--- src/rtl/imul_result_queue.sv ---
`default_nettype none
// +--------------------------------------------------------------------------+
// | imul_result_queue: credit-managed result FIFO behind the integer         |
// | multiplier. Optional same-cycle bypass: IMUL_RESULT_QUEUE_BYPASS_EN.     |
// | Revision: 1.0                                                            |
// +--------------------------------------------------------------------------+
module imul_result_queue #(
    parameter int NBITS = 32,
    parameter int DEPTH = 4
) (
    input  logic                     clk,
    input  logic                     reset,
    input  logic                     issue,
    output logic                     issue_ok,
    input  logic                     in_val,
    input  logic [NBITS-1:0]         in_msg,
    output logic                     out_val,
    input  logic                     out_rdy,
    output logic [NBITS-1:0]         out_msg,
    output logic [$clog2(DEPTH):0]   count,
    output logic                     overflow
);

    localparam int c_aw = $clog2(DEPTH);
    localparam int c_cw = c_aw + 1;
    localparam logic [c_cw-1:0] c_depth = c_cw'(DEPTH);

    logic [NBITS-1:0] mem [DEPTH];

    logic [c_aw-1:0] wptr_q, wptr_d;
    logic [c_aw-1:0] rptr_q, rptr_d;
    logic [c_cw-1:0] count_q, count_d;
    logic [c_cw-1:0] credits_q, credits_d;
    logic            overflow_q, overflow_d;

    logic             w_empty;
    logic             w_full;
    logic [NBITS-1:0] w_head;
    logic             w_bypass_take;
    logic             w_deq;
    logic             w_enq;
    logic             w_drop;
    logic             w_issue_take;
    logic             w_issue_err;
    logic             w_credit_ret;

    always_comb begin
        w_empty = (count_q == '0);
        w_full  = (count_q == c_depth);
        w_head  = mem[rptr_q];
`ifdef IMUL_RESULT_QUEUE_BYPASS_EN
        // An in-flight result is discarded while reset is held, so it must not leak out.
        w_bypass_take = w_empty && in_val && out_rdy && reset;
        out_val       = !w_empty || (in_val && reset);
        out_msg       = !w_empty ? w_head : ((in_val && reset) ? in_msg : '0);
`else
        w_bypass_take = 1'b0;
        out_val       = !w_empty;
        out_msg       = !w_empty ? w_head : '0;
`endif
        w_deq        = !w_empty && out_rdy;
        // A full queue still accepts a result when the head leaves in the same cycle.
        w_enq        = in_val && !w_bypass_take && (!w_full || w_deq);
        w_drop       = in_val && w_full && !w_deq;
        w_issue_take = issue && (credits_q != '0);
        w_issue_err  = issue && (credits_q == '0);
        w_credit_ret = w_deq || w_bypass_take;
    end

    always_comb begin
        wptr_d     = wptr_q;
        rptr_d     = rptr_q;
        count_d    = count_q;
        credits_d  = credits_q;
        overflow_d = overflow_q | w_drop | w_issue_err;

        if (w_enq) begin
            wptr_d = wptr_q + c_aw'(1);
        end
        if (w_deq) begin
            rptr_d = rptr_q + c_aw'(1);
        end

        case ({w_enq, w_deq})
            2'b10:   count_d = count_q + c_cw'(1);
            2'b01:   count_d = count_q - c_cw'(1);
            default: count_d = count_q;
        endcase

        // Saturate at DEPTH so a stray result with no matching issue cannot inflate credits.
        if (w_issue_take && !w_credit_ret) begin
            credits_d = credits_q - c_cw'(1);
        end else if (w_credit_ret && !w_issue_take && (credits_q != c_depth)) begin
            credits_d = credits_q + c_cw'(1);
        end
    end

    always_ff @(posedge clk or negedge reset) begin
        if (!reset) begin
            wptr_q     <= '0;
            rptr_q     <= '0;
            count_q    <= '0;
            credits_q  <= c_depth;
            overflow_q <= 1'b0;
        end else begin
            wptr_q     <= wptr_d;
            rptr_q     <= rptr_d;
            count_q    <= count_d;
            credits_q  <= credits_d;
            overflow_q <= overflow_d;
        end
    end

    always_ff @(posedge clk) begin
        if (w_enq) begin
            mem[wptr_q] <= in_msg;
        end
    end

    assign issue_ok = (credits_q != '0);
    assign count    = count_q;
    assign overflow = overflow_q;

endmodule
`default_nettype wire

--- config.mk ---
export PLATFORM = ihp-sg13g2
export DESIGN_NAME = imul_result_queue
export DESIGN_NICKNAME = d
export VERILOG_FILES = /design/src/rtl/imul_result_queue.sv
export SDC_FILE = /design/constraint.sdc
export NUM_CORES = 1
export LEC_CHECK = 0
export BUFFER_PORTS_ARGS = -buffer_cell sg13g2_buf_2
export CORE_MARGIN = 20
export CORE_UTILIZATION = 38
export DETAILED_ROUTE_END_ITERATION = 8
export HOLD_SLACK_MARGIN = 0.05
export MAX_ROUTING_LAYER = Metal4
export PLACE_DENSITY_LB_ADDON = 0.3
export SETUP_SLACK_MARGIN = 0.1
export SYNTH_ARGS = -nofsm -noshare
export SYNTH_HDL_FRONTEND = slang
export SYNTH_SLANG_ARGS = --single-unit
--- constraint.sdc ---
create_clock -name clk -period 2.2 [get_ports clk]
set_input_delay 0.22 -clock clk [delete_from_list [all_inputs] [get_ports clk]]
set_output_delay 0.22 -clock clk [all_outputs]
set_load 0.03 [all_outputs]
; ---- Word-level counts from Yosys, hierarchy flattened
; Memory sizes are Yosys's and may differ from the RTL's.
; Index checks and enable logic that the tools add are counted.
[word_totals]
ff_bits = 11
out_inout_bits = 38
memories = 1
elab_cells = 43
ram_bits = 128
input_bits = 37
[op_classes]
bitwise_logic = 2
n_reduce_logical = 19
muxes = 6
add_sub_neg = 6
eq_ne = 4
[mem_list]
columns = name, depth, word_bits, read_ports, rd_clocked_by_memory_dff, write_ports, line_no
row1 = mem, 4, 32, 1, 0, 1, 28  ; logic [NBITS-1:0] mem [DEPTH];
[op_table]
columns = op, n
row1 = 32-bit 2-to-1 mux, 1
row2 = 1-bit logical AND, 9
row3 = "3-bit by 1-bit adder with 3-bit output, second input constant", 2
row4 = 3-bit zero test, 2
row5 = 3-bit 2-to-1 mux, 2
row6 = 3-bit one-hot mux with 2 select lines, 1
row7 = "3-bit by 1-bit subtractor with 3-bit output, second input constant", 2
row8 = "2-bit by 1-bit adder with 2-bit output, second input constant", 2
row9 = 1-bit zero test, 4
row10 = 2-bit nonzero test, 2
row11 = "3-bit equality test, second input constant", 1
row12 = "3-bit inequality test, second input constant", 1
row13 = 3-bit nonzero test, 1
row14 = "2-bit by 1-bit equality test with 1-bit output, second input constant", 1
row15 = "2-bit equality test, second input constant", 1
row16 = 1-bit 2-to-1 mux, 2
row17 = 1-bit OR, 2
row18 = 1-bit logical OR, 1

; ---- Depth between registers and ports, before layout
; Gate-level depths: netlist of the first run.
[logic_depth]
ltp_word = 7
ltp_mapped = 7

; ---- Least setup slack after synthesis of the first run
; OpenSTA, ideal clock, no wires.
[synth_timing]
kind = flip-flop to output port
startpoint = reg count_q[1] (netlist: count[1])
endpoint = out out_msg[22]
path_slack_ps = 961
t_required_ps = 1980
t_arrival_ps = 1019
stages_incl_launch_ff = 6
path_cell_list = dfrbpq_1 -> buf_16 -> or3_1 -> buf_2 -> buf_1 -> and2_1
[synth_via]
elab_chain_len = 2
[synth_rtl]
columns = item, line_no
row1 = "start, declared", 32  ; logic [c_cw-1:0] count_q, count_d;
row2 = "start signal, assigned", 108  ; count_q <= count_d;
row3 = 3-bit zero test, 48  ; w_empty = (count_q == '0);
row4 = 32-bit 2-to-1 mux, 59  ; out_msg = !w_empty ? w_head : '0;
row5 = "end, declared", 19  ; output logic [NBITS-1:0] out_msg,
; Every way passes these cells.

; ---- Worst setup path after layout of the first run
[layout_timing]
startpoint = reg rptr_q[0]
endpoint = out out_msg[24]
[layout_via]
elab_chain_len = 2
[layout_rtl]
columns = item, line_no
row1 = "start, declared", 31  ; logic [c_aw-1:0] rptr_q, rptr_d;
row2 = "start signal, assigned", 107  ; rptr_q <= rptr_d;
row3 = memory read 4 x 32 bit, --
row4 = 32-bit 2-to-1 mux, 59
; Every way passes these cells.

==> flow_summary.json, run 1 <==
{
  "run_status": "finished with violations",
  "violations": "fanout limit",
  "wl_per_cell_um": 29.21,
  "ir_drop_v": 0.02548,
  "hold_end": "mem[1][27]$_DFFE_PP_",
  "clockPowerShare_pct": 24.4,
  "rsz0062_at_grt": "no",
  "rows": 46,
  "grt_pass1_vias": 4531,
  "tap_cells": 0,
  "grt.overflow.total": 0,
  "worstHoldStart": "in_msg[27]",
  "drv_slew": 0,
  "clock_latency_ns": 0.37,
  "drv_fanout": 1,
  "max_stage_delay_ns": 0.37,
  "path_cells": "buf_1, mux4_1, and2_1, buf_2",
  "required_ns": 1.98,
  "metal3WireLength_um": 9470,
  "syn_avg_cell_area_sq_um": 27.71,
  "nets": 752,
  "antenna_found_initial": 0,
  "yosysUniqueCellTypes": 29,
  "sequentialPowerShare_pct": 44.5,
  "h-tree-depth": 5,
  "hp-class": "primary input to register",
  "synth_ff_type": "dfrbpq_1",
  "worstSetupEndpointType": "output pin",
  "syn_inst": 437,
  "postCtsSetupBuffers": 0,
  "drv_cap": 0,
  "cts_resized": 0,
  "fp.coreArea_sq_um": 30960,
  "drc_errors": 0,
  "syn_to_final_growth_pct": 24.78,
  "grt_pass1_wl_um": 32520,
  "critPathLaunch": "rptr_q[0]$_DFFE_PN0P_",
  "grt_max_degree": 17,
  "clock.fmax_ghz": 0.5422,
  "firstDrtPassIters": 4,
  "slew_headroom_pct": 87.03,
  "start_kind": "register",
  "pwr_density_cell_nw_per_um2": 835.9,
  "via_per_inst": 5.539,
  "clk_pin_slew_ns": 0.02,
  "via_count": 4010,
  "intPower_w": 0.009466,
  "ys_seq_area_share_pct": 56.23,
  "n_antenna_cell": 0,
  "tightest_slew_ns": 0.3253,
  "antenna_left": 0,
  "drt_iter0_drc": 152,
  "die_area_sq_um": 47750,
  "synthesis.area_sq_um": 12110,
  "min_path_cells": 2,
  "wl_um": 21150,
  "hold_viol": 0,
  "r2r_start": "count[0]$_DFFE_PN0P_",
  "io_buffers": 74,
  "numClockSinks": 139,
  "initial_core_util_pct": 39.11,
  "max-clock-path-buffers": 3,
  "switching_share_pct": 25.05,
  "fin_crit_ns": 1.844,
  "layout-drive-gt1-share_pct": 17.96,
  "timing.rr.end": "mem[2][4]$_DFFE_PP_",
  "period_share_pct": 83.83,
  "die_h_um": 218.5,
  "fin_worst_skew_ns": 0.006589,
  "setup_viol": 0,
  "cts_hold_buf": 17,
  "final_cell_mix": "dfrbpq_1, mux2_1, tiehi, buf_2",
  "reg2reg_setup_slack_ns": 0.83,
  "netSwitchingPower_w": 0.003164,
  "grtUsageTotal_pct": 8.374,
  "layout_commonest_cell": "dfrbpq_1",
  "cts_inserted_buffers": 49,
  "combPwrFrac_pct": 31.1,
  "yosys_register_bits": 139,
  "path_max_fanout": 8,
  "timing.hold.ws_ns": 0.07403,
  "clock-root-buffer": "buf_8",
  "drt-metal2-wl_um": 11390,
  "routed-wl-metal4_um": 291,
  "tritoncts": "built",
  "worst-setup-path-type": "register to output pin",
  "ys_warn_count": 1,
  "dp_hpwl_um": 15120,
  "gp_congestion": 0.6099,
  "slowest_stage": "dfrbpq_1",
  "die_w_um": 218.5,
  "io_pins": 75,
  "reg2reg_depth": 5,
  "p_leak_nw": 1105,
  "cp.arrival_ns": 1.62,
  "finalSetupTns_ns": 0
}
-- cell families after synthesis --
logic type / synth area share (%)
flip-flops: 56.23
other: 0.05993
AND/OR/NAND/NOR: 5.514
AO/OA/AOI/OAI: 1.558
buffers and inverters: 6.638
XOR/XNOR: 0.5993
multiplexers: 29.40
-- sequential cells by signal (all words and copies together) (netlist names) --
name,count
rptr_q,2
credits_q,3
wptr_q,2
overflow,1
mem,128
count,3
-- cells in the mapped netlist, types with 2 or more instances --
cell type,count,area share (%)
a21oi_1,9,0.67
a221oi_1,2,0.24
and2_1,37,2.8
buf_1,11,0.66
buf_16,10,3.7
buf_2,4,0.30
buf_4,2,0.24
buf_8,8,1.6
dfrbpq_1,139,56
inv_1,3,0.13
mux2_1,129,19
mux4_1,32,10
nand2_1,8,0.48
nand2b_1,5,0.37
nand3b_1,2,0.21
nor2_1,8,0.48
nor2b_1,6,0.45
nor3_1,2,0.15
o21ai_1,7,0.52
xnor2_1,4,0.48
-- routing by layer --
layer | vias to the layer above | GRT usage, % | share of wire [%]
Metal1 | 2160 | - | -
Metal2 | 1817 | 14.80 | 54
Metal3 | 33 | 9.888 | 45
Metal4 | 0 | 0 | 1.4
Metal5 | - | - | 0
-- power by group through the flow --
stage	logic, W	registers (W)	clock network (W)
2_1_floorplan	0.00328	0.00545	0
3_3_place_gp	0.00392	0.00562	0
3_5_place_dp	0.00395	0.00567	0
4_1_cts	0.00401	0.00564	0.00312
5_1_grt	0.00423	0.00573	0.00325
6_report	0.00392	0.00563	0.00308
-- cell type report --
cell class | instances | area (sq um)
Sequential cell | 139 | 6809
Tie cell | 128 | 929.0
Inverter | 3 | 16.33
Clock inverter | 11 | 59.88
Multi-Input combinational cell | 259 | 4489
Clock buffer | 49 | 1504
Fill cell | 1715 | 15850
Timing Repair Buffer | 135 | 1303
-- worst max-delay path, delay by kind of cell, from the launching register on --
family                 cells  cell delay [ns]
multiplexers               1             0.33
buffers and inverters      2             0.46
flip-flops                 1             0.37
AND/OR/NAND/NOR            1             0.09
-- per-stage QoR --
| stage | instance area (sq um) | utilization [%] | power [W] | instances | setup WS [ns] |
|---|---|---|---|---|---|
| after floorplan | 13030 | - | 0.008733 | 564 | 0.9614 |
| after global placement | 13220 | 42.69 | 0.009540 | 644 | 0.7082 |
| after detailed placement | 13220 | 42.69 | 0.009621 | 644 | 0.7021 |
| after CTS | 15060 | 48.64 | 0.01278 | 721 | 0.2778 |
| after global routing | 15110 | 48.80 | 0.01321 | 724 | 0.2183 |
| final | 15110 | 48.80 | 0.01263 | 724 | 0.3557 |
-- worst max path at each step --
stage                        endpoint  cells past startpoint
after floorplan           out_msg[22]                      5
after global placement    out_msg[23]                      4
final                     out_msg[24]                      4
after CTS                 out_msg[24]                      4
after detailed placement  out_msg[23]                      4
after global routing      out_msg[24]                      4
No activity file was read; power rests on OpenSTA's default activity.
==> run 2: changes to the inputs <==
--- a/config.mk
+++ b/config.mk
@@ -5,6 +5,7 @@
 export SDC_FILE = /design/constraint.sdc
 export NUM_CORES = 1
 export LEC_CHECK = 0
+export ABC_AREA = 1
 export BUFFER_PORTS_ARGS = -buffer_cell sg13g2_buf_2
 export CORE_MARGIN = 20
 export CORE_UTILIZATION = 38
==> constraint.sdc (replaced) <==
create_clock -name clk -period 1.8 [get_ports clk]
set_input_delay 0.18 -clock clk [delete_from_list [all_inputs] [get_ports clk]]
set_output_delay 0.18 -clock clk [all_outputs]
set_load 0.03 [all_outputs]
==> run 2 against run 1 <==
Against the previous run:
- the run still ends with fanout limit unresolved
- critical path depth rose by 3
- sequential cell count did not move
- sequential share of layout area fell by 2.1 points
- highest routed layer unchanged
==> flow_summary.json, run 2 <==
{
  "synthesis.area_sq_um": 12610,
  "layout_commonest_cell": "o21ai_1",
  "io_pins": 75,
  "worst-setup-path-type": "register to output pin",
  "cp.arrival_ns": 1.41,
  "run_status": "finished with violations",
  "clock-root-buffer": "buf_8",
  "wl_per_cell_um": 20.85,
  "syn_avg_cell_area_sq_um": 16.44,
  "required_ns": 1.62,
  "ys_seq_area_share_pct": 53.99,
  "fp.coreArea_sq_um": 32320,
  "via_per_inst": 5.108,
  "p_leak_nw": 1126,
  "grt_pass1_vias": 5818,
  "worstSetupEndpointType": "output pin",
  "io_buffers": 74,
  "top_register": "mem",
  "violations": "fanout limit",
  "tritoncts": "built",
  "rsz0062_at_grt": "yes",
  "initial_core_util_pct": 39.02,
  "synth_area_leaders": "dfrbpq_1, o21ai_1, nand2_1, a21oi_1, nand2b_1",
  "period_share_pct": 88.46,
  "dp_hpwl_um": 16860,
  "hp-class": "primary input to register",
  "synth.most_common_cell": "o21ai_1",
  "gp_congestion": 0.6086,
  "path_max_fanout": 8,
  "largest_reg_flops": 128,
  "post-place-ws_ns": 0.3642,
  "ys_warn_count": 1,
  "nets": 1113,
  "cts_inserted_buffers": 49,
  "reg2reg_setup_slack_ns": 0.48,
  "drt-metal2-wl_um": 12390,
  "drc_errors": 0,
  "h-tree-depth": 5,
  "synthTopCellsByCount": "o21ai_1, dfrbpq_1, nand2_1",
  "max-clock-path-buffers": 3,
  "synth_ff_type": "dfrbpq_1",
  "ir_drop_v": 0.01531,
  "routed-wl-metal4_um": 269,
  "antenna_found_initial": 0,
  "clk_pin_slew_ns": 0.03,
  "hold_viol": 0,
  "drt_iter0_drc": 214,
  "firstDrtPassIters": 4,
  "drv_cap": 0,
  "die_area_sq_um": 49360,
  "top_layer_used": "Metal4",
  "tightest_slew_ns": 0.2713,
  "yosysUniqueCellTypes": 25,
  "clock.fmax_ghz": 0.6280,
  "syn_to_final_growth_pct": 25.79,
  "die_w_um": 222.2,
  "wl_um": 22630,
  "tap_cells": 0,
  "rows": 47,
  "finalSetupTns_ns": 0,
  "final_cell_mix": "o21ai_1, dfrbpq_1, tiehi, nand2_1, buf_2",
  "yosys.area.top_type_share_pct": 53.99,
  "grt_pass1_wl_um": 35630,
  "fin_worst_skew_ns": 0.01260,
  "drv_slew": 0,
  "yosys_register_bits": 139,
  "fin_crit_ns": 1.592,
  "layout-drive-gt1-share_pct": 15.85,
  "fin_ws_ns": 0.2077,
  "via_count": 5542,
  "clock_latency_ns": 0.38,
  "antenna_left": 0,
  "start_kind": "register",
  "numClockSinks": 139,
  "pwr_density_cell_nw_per_um2": 942.0,
  "syn_inst": 767,
  "grtUsageTotal_pct": 8.674,
  "slew_headroom_pct": 89.18,
  "die_h_um": 222.2,
  "setup_viol": 0,
  "drv_fanout": 1,
  "synth_top_area_cell": "dfrbpq_1",
  "grt.overflow.total": 0,
  "n_antenna_cell": 0,
  "grt_max_degree": 17,
  "metal3WireLength_um": 9963
}
[run 2: changes by cell type in the layout (fill, tap and decap cells not counted), sizes merged, moves of 47 or more]
cell    before  now
nand2b       5   65
o21ai        7  161
nand2        9  144
mux2       129    0
inv         14   86
buf        164  211
a21oi       10   68
[run 2: per-stage QoR]
stage          util (%)  cell area, sq um  hold slack (ns)  std cells  total power (W)
2_1_floorplan         -             13530           0.2646        894          0.01002
3_3_place_gp      43.07             13920           0.2747       1003          0.01113
3_5_place_dp      43.07             13920           0.2786       1003          0.01120
4_1_cts           48.99             15830          0.05060       1084          0.01508
5_1_grt           49.09             15870          0.05314       1085          0.01584
6_report          49.09             15870          0.06044       1085          0.01495
[run 2: routing by layer]
layer	vias to the layer above	track usage, %
Metal5	-	-
Metal4	0	0.05391
Metal3	22	10.40
Metal2	2408	15.09
Metal1	3112	-
[run 2: cell type report]
cell class | count | area, sq um
Clock buffer | 49 | 1504
Clock inverter | 11 | 59.88
Fill cell | 1903 | 16450
Inverter | 75 | 428.2
Multi-Input combinational cell | 499 | 4411
Sequential cell | 139 | 6811
Tie cell | 128 | 929.0
Timing Repair Buffer | 184 | 1722
[run 2: worst max-delay path, stage by stage (launching register included)]
cell and delay (ns):
dfrbpq_2 0.22, inv_2 0.09, buf_1 0.19, buf_2 0.16
buf_1 0.10, o21ai_1 0.07, a21oi_1 0.08, buf_2 0.13
[run 2: logic make-up (layout without fill, tap and decap cells)]
kind of cell           Yosys count  after routing  synth area share, %
other                            1            128              0.05755
flip-flops                     139            139                53.99
AO/OA/AOI/OAI                  229            229                16.52
AND/OR/NAND/NOR                263            263                17.65
XOR/XNOR                         7              7               0.8056
buffers and inverters          128            319                10.98
[run 2: timing repair]
action	in CTS	in global routing
pin swaps	0	0
hold buffers	21	1
endpoints found under the hold margin	57	1
setup buffers	0	0
endpoints found under the setup margin	23	18
resized for setup	4	7
[run 2: path summary, 6_finish.rpt]
check	from	endpoint	depth (start not counted)
worst min register to register	mem[1][27]$_DFFE_PP_	mem[1][27]$_DFFE_PP_	2
worst max-delay path	rptr_q[0]$_DFFE_PN0P_	out_msg[10]	7
worst max register to register	count[1]$_DFFE_PN0P_	mem[2][18]$_DFFE_PP_	6
max in group asynchronous	reset	rptr_q[0]$_DFFE_PN0P_	3
worst min-delay path	in_msg[16]	mem[2][16]$_DFFE_PP_	3
min in group asynchronous	reset	credits_q[1]$_DFFE_PN0P_	2
[run 2: power breakdown]
group	internal (W)	switching [W]	total [W]
sequential	0.00615	0.000487	0.00664
clock	0.00265	0.00113	0.00379
combinational	0.00176	0.00276	0.00452
==> run 3: changes to the inputs <==
--- a/config.mk
+++ b/config.mk
@@ -8,7 +8,7 @@
 export ABC_AREA = 1
 export BUFFER_PORTS_ARGS = -buffer_cell sg13g2_buf_2
 export CORE_MARGIN = 20
-export CORE_UTILIZATION = 38
+export CORE_UTILIZATION = 59
 export DETAILED_ROUTE_END_ITERATION = 8
 export HOLD_SLACK_MARGIN = 0.05
 export MAX_ROUTING_LAYER = Metal4
==> run 3 against run 2 <==
Against the previous run:
- the flow still finishes with violations (fanout limit)
- sequential power hardly changed
- sequential cell count stayed put
- setup slack better by 0.014 ns
- final cell count is 1.2% lower
- register-to-register slack worse by 0.02 ns
- die area is 30% lower
- routed wire length is 2.3% higher
- sequential share of layout area is 0.52 points higher
- maximum frequency is 0.91% higher
- total power is 0.32% higher
- via count is 3.8% higher
- critical path type unchanged
- largest cell class unchanged
==> flow_summary.json, run 3 (synthesis results as in run 2) <==
{
  "io_pins": 75,
  "dp_hpwl_um": 16470,
  "layout_commonest_cell": "o21ai_1",
  "drv_cap": 0,
  "period_share_pct": 87.66,
  "fin_worst_skew_ns": 0.007317,
  "min_path_cells": 3,
  "io_buffers": 74,
  "path_max_fanout": 8,
  "fin_crit_ns": 1.578,
  "finalSetupTns_ns": 0,
  "gp_congestion": 0.6184,
  "tightest_slew_ns": 0.2432,
  "ff_latch_area_sq_um": 6809,
  "drv_fanout": 1,
  "drc_errors": 0,
  "worst-setup-path-type": "register to output pin",
  "via_per_inst": 5.367,
  "worstSetupEndpointType": "output pin",
  "reg2reg_depth": 8,
  "cts_inserted_buffers": 49,
  "largest_reg_flops": 128,
  "reg2reg_setup_slack_ns": 0.46,
  "routed-wl-metal4_um": 700,
  "rsz0062_at_grt": "no",
  "tap_cells": 0,
  "die_w_um": 186.2,
  "clk_pin_slew_ns": 0.03,
  "antenna_found_initial": 0,
  "rows": 37,
  "grt_pass1_wl_um": 36860,
  "top_register": "mem",
  "violations": "fanout limit",
  "initial_core_util_pct": 61.80,
  "drt-metal2-wl_um": 12820,
  "drv_slew": 0,
  "worstHoldStart": "in_msg[21]",
  "start_kind": "register",
  "post-place-ws_ns": 0.4840,
  "ir_drop_v": 0.01356,
  "crit_buf_inv": 4,
  "tritoncts": "built",
  "die_area_sq_um": 34670,
  "firstDrtPassIters": 4,
  "placed_cells": 998,
  "clock_latency_ns": 0.36,
  "layout-drive-gt1-share_pct": 16.04,
  "nFillCells": 842,
  "n_antenna_cell": 0,
  "path_cells": "inv_2, buf_1, buf_1, a21oi_1, o21ai_1, a21oi_1, buf_2",
  "cp.arrival_ns": 1.40,
  "hold_viol": 0,
  "slew_headroom_pct": 90.30,
  "wl_um": 23150,
  "fin_util_pct": 76.79,
  "clock-root-buffer": "buf_8",
  "critPathTopFamily": "buffers and inverters",
  "required_ns": 1.62,
  "postCtsSetupBuffers": 0,
  "hold_end": "mem[0][21]$_DFFE_PP_",
  "metal3WireLength_um": 9636,
  "die_h_um": 186.2,
  "r2r_start": "count[0]$_DFFE_PN0P_",
  "pwr_density_cell_nw_per_um2": 956.7,
  "p_leak_nw": 416.9,
  "via_count": 5753,
  "numClockSinks": 139,
  "syn_to_final_growth_pct": 24.26,
  "dpl_cell_area_sq_um": 13850,
  "grtUsageTotal_pct": 12.66,
  "multi_input_area_sq_um": 4411,
  "fp.coreArea_sq_um": 20410,
  "final_cell_mix": "o21ai_1, dfrbpq_1, tiehi, nand2_1, buf_2",
  "timing.rr.end": "mem[1][3]$_DFFE_PP_",
  "wl_per_cell_um": 21.60,
  "nets": 1100,
  "grt.overflow.total": 0,
  "fin_ws_ns": 0.2221,
  "drt_iter0_drc": 304,
  "postLayoutCellArea_sq_um": 15670,
  "grt_max_degree": 17,
  "instances_no_fill": 1072,
  "h-tree-depth": 5,
  "max_stage_delay_ns": 0.22,
  "hp-class": "primary input to register",
  "grt_pass1_vias": 5922,
  "setup_viol": 0,
  "slowest_stage": "dfrbpq_1",
  "run_status": "finished with violations",
  "max-clock-path-buffers": 3,
  "clock.fmax_ghz": 0.6337,
  "antenna_left": 0
}
## run 3: changes by cell type in the layout (fill, tap and decap cells not counted), sizes merged
cell | before | now
dlygate4sd3 | 22 | 14
buf | 211 | 206
## run 3: power by group
part	internal, W	switching, W	total, W
Clock	0.00265	0.00113	0.00378
Sequential	0.00615	0.000518	0.00667
Combinational	0.00172	0.00283	0.00455
Total	0.0105	0.00448	0.0150
## run 3: per-stage QoR
step / power, W / hold WS [ns]
global route: 0.01579 / 0.05439
finish: 0.01499 / 0.06614
CTS: 0.01499 / 0.05042
detailed placement: 0.01112 / 0.2789
global placement: 0.01099 / 0.2741
floorplan: 0.01002 / 0.2646
## run 3: layout make-up
class / count / share of cell area (%)
flip-flops and latches: 139 / 43.45
clock buffers: 49 / 9.598
tie cells: 128 / 5.928
repair buffers: 171 / 9.795
multi-input cells: 499 / 28.15
clock inverters: 11 / 0.3821
inverters: 75 / 2.698
## run 3: metal layers
| layer | track usage (%) | up-vias | share of wire, % |
|---|---|---|---|
| Metal2 | 23.58 | 2541 | 55 |
| Metal1 | - | 3091 | - |
| Metal5 | - | - | 0 |
| Metal3 | 14.00 | 121 | 42 |
| Metal4 | 0 | 0 | 3.0 |
## run 3: what timing repair did
item / 4_1_cts / 5_1_grt
setup endpoints to repair: 6 / 25
hold endpoints to repair: 29 / 0
gates resized for setup: 1 / 13
hold buffers: 14 / 0
## run 3: worst register-to-register path, delay by kind of cell (launching register included)
kind                   cells  stage delay (ns)
buffers and inverters      3             0.48
AND/OR/NAND/NOR            3             0.28
AO/OA/AOI/OAI              2             0.23
flip-flops                 1             0.21
## run 3: worst max-delay path by stage
stage,startpoint,endpoint,depth (start not counted)
2_1_floorplan,count[1]$_DFFE_PN0P_,out_msg[10],5
3_3_place_gp,rptr_q[1]$_DFFE_PN0P_,out_msg[18],6
3_5_place_dp,count[0]$_DFFE_PN0P_,mem[1][3]$_DFFE_PP_,8
4_1_cts,rptr_q[1]$_DFFE_PN0P_,out_msg[19],7
5_1_grt,rptr_q[0]$_DFFE_PN0P_,out_msg[28],8
6_report,rptr_q[0]$_DFFE_PN0P_,out_msg[19],7
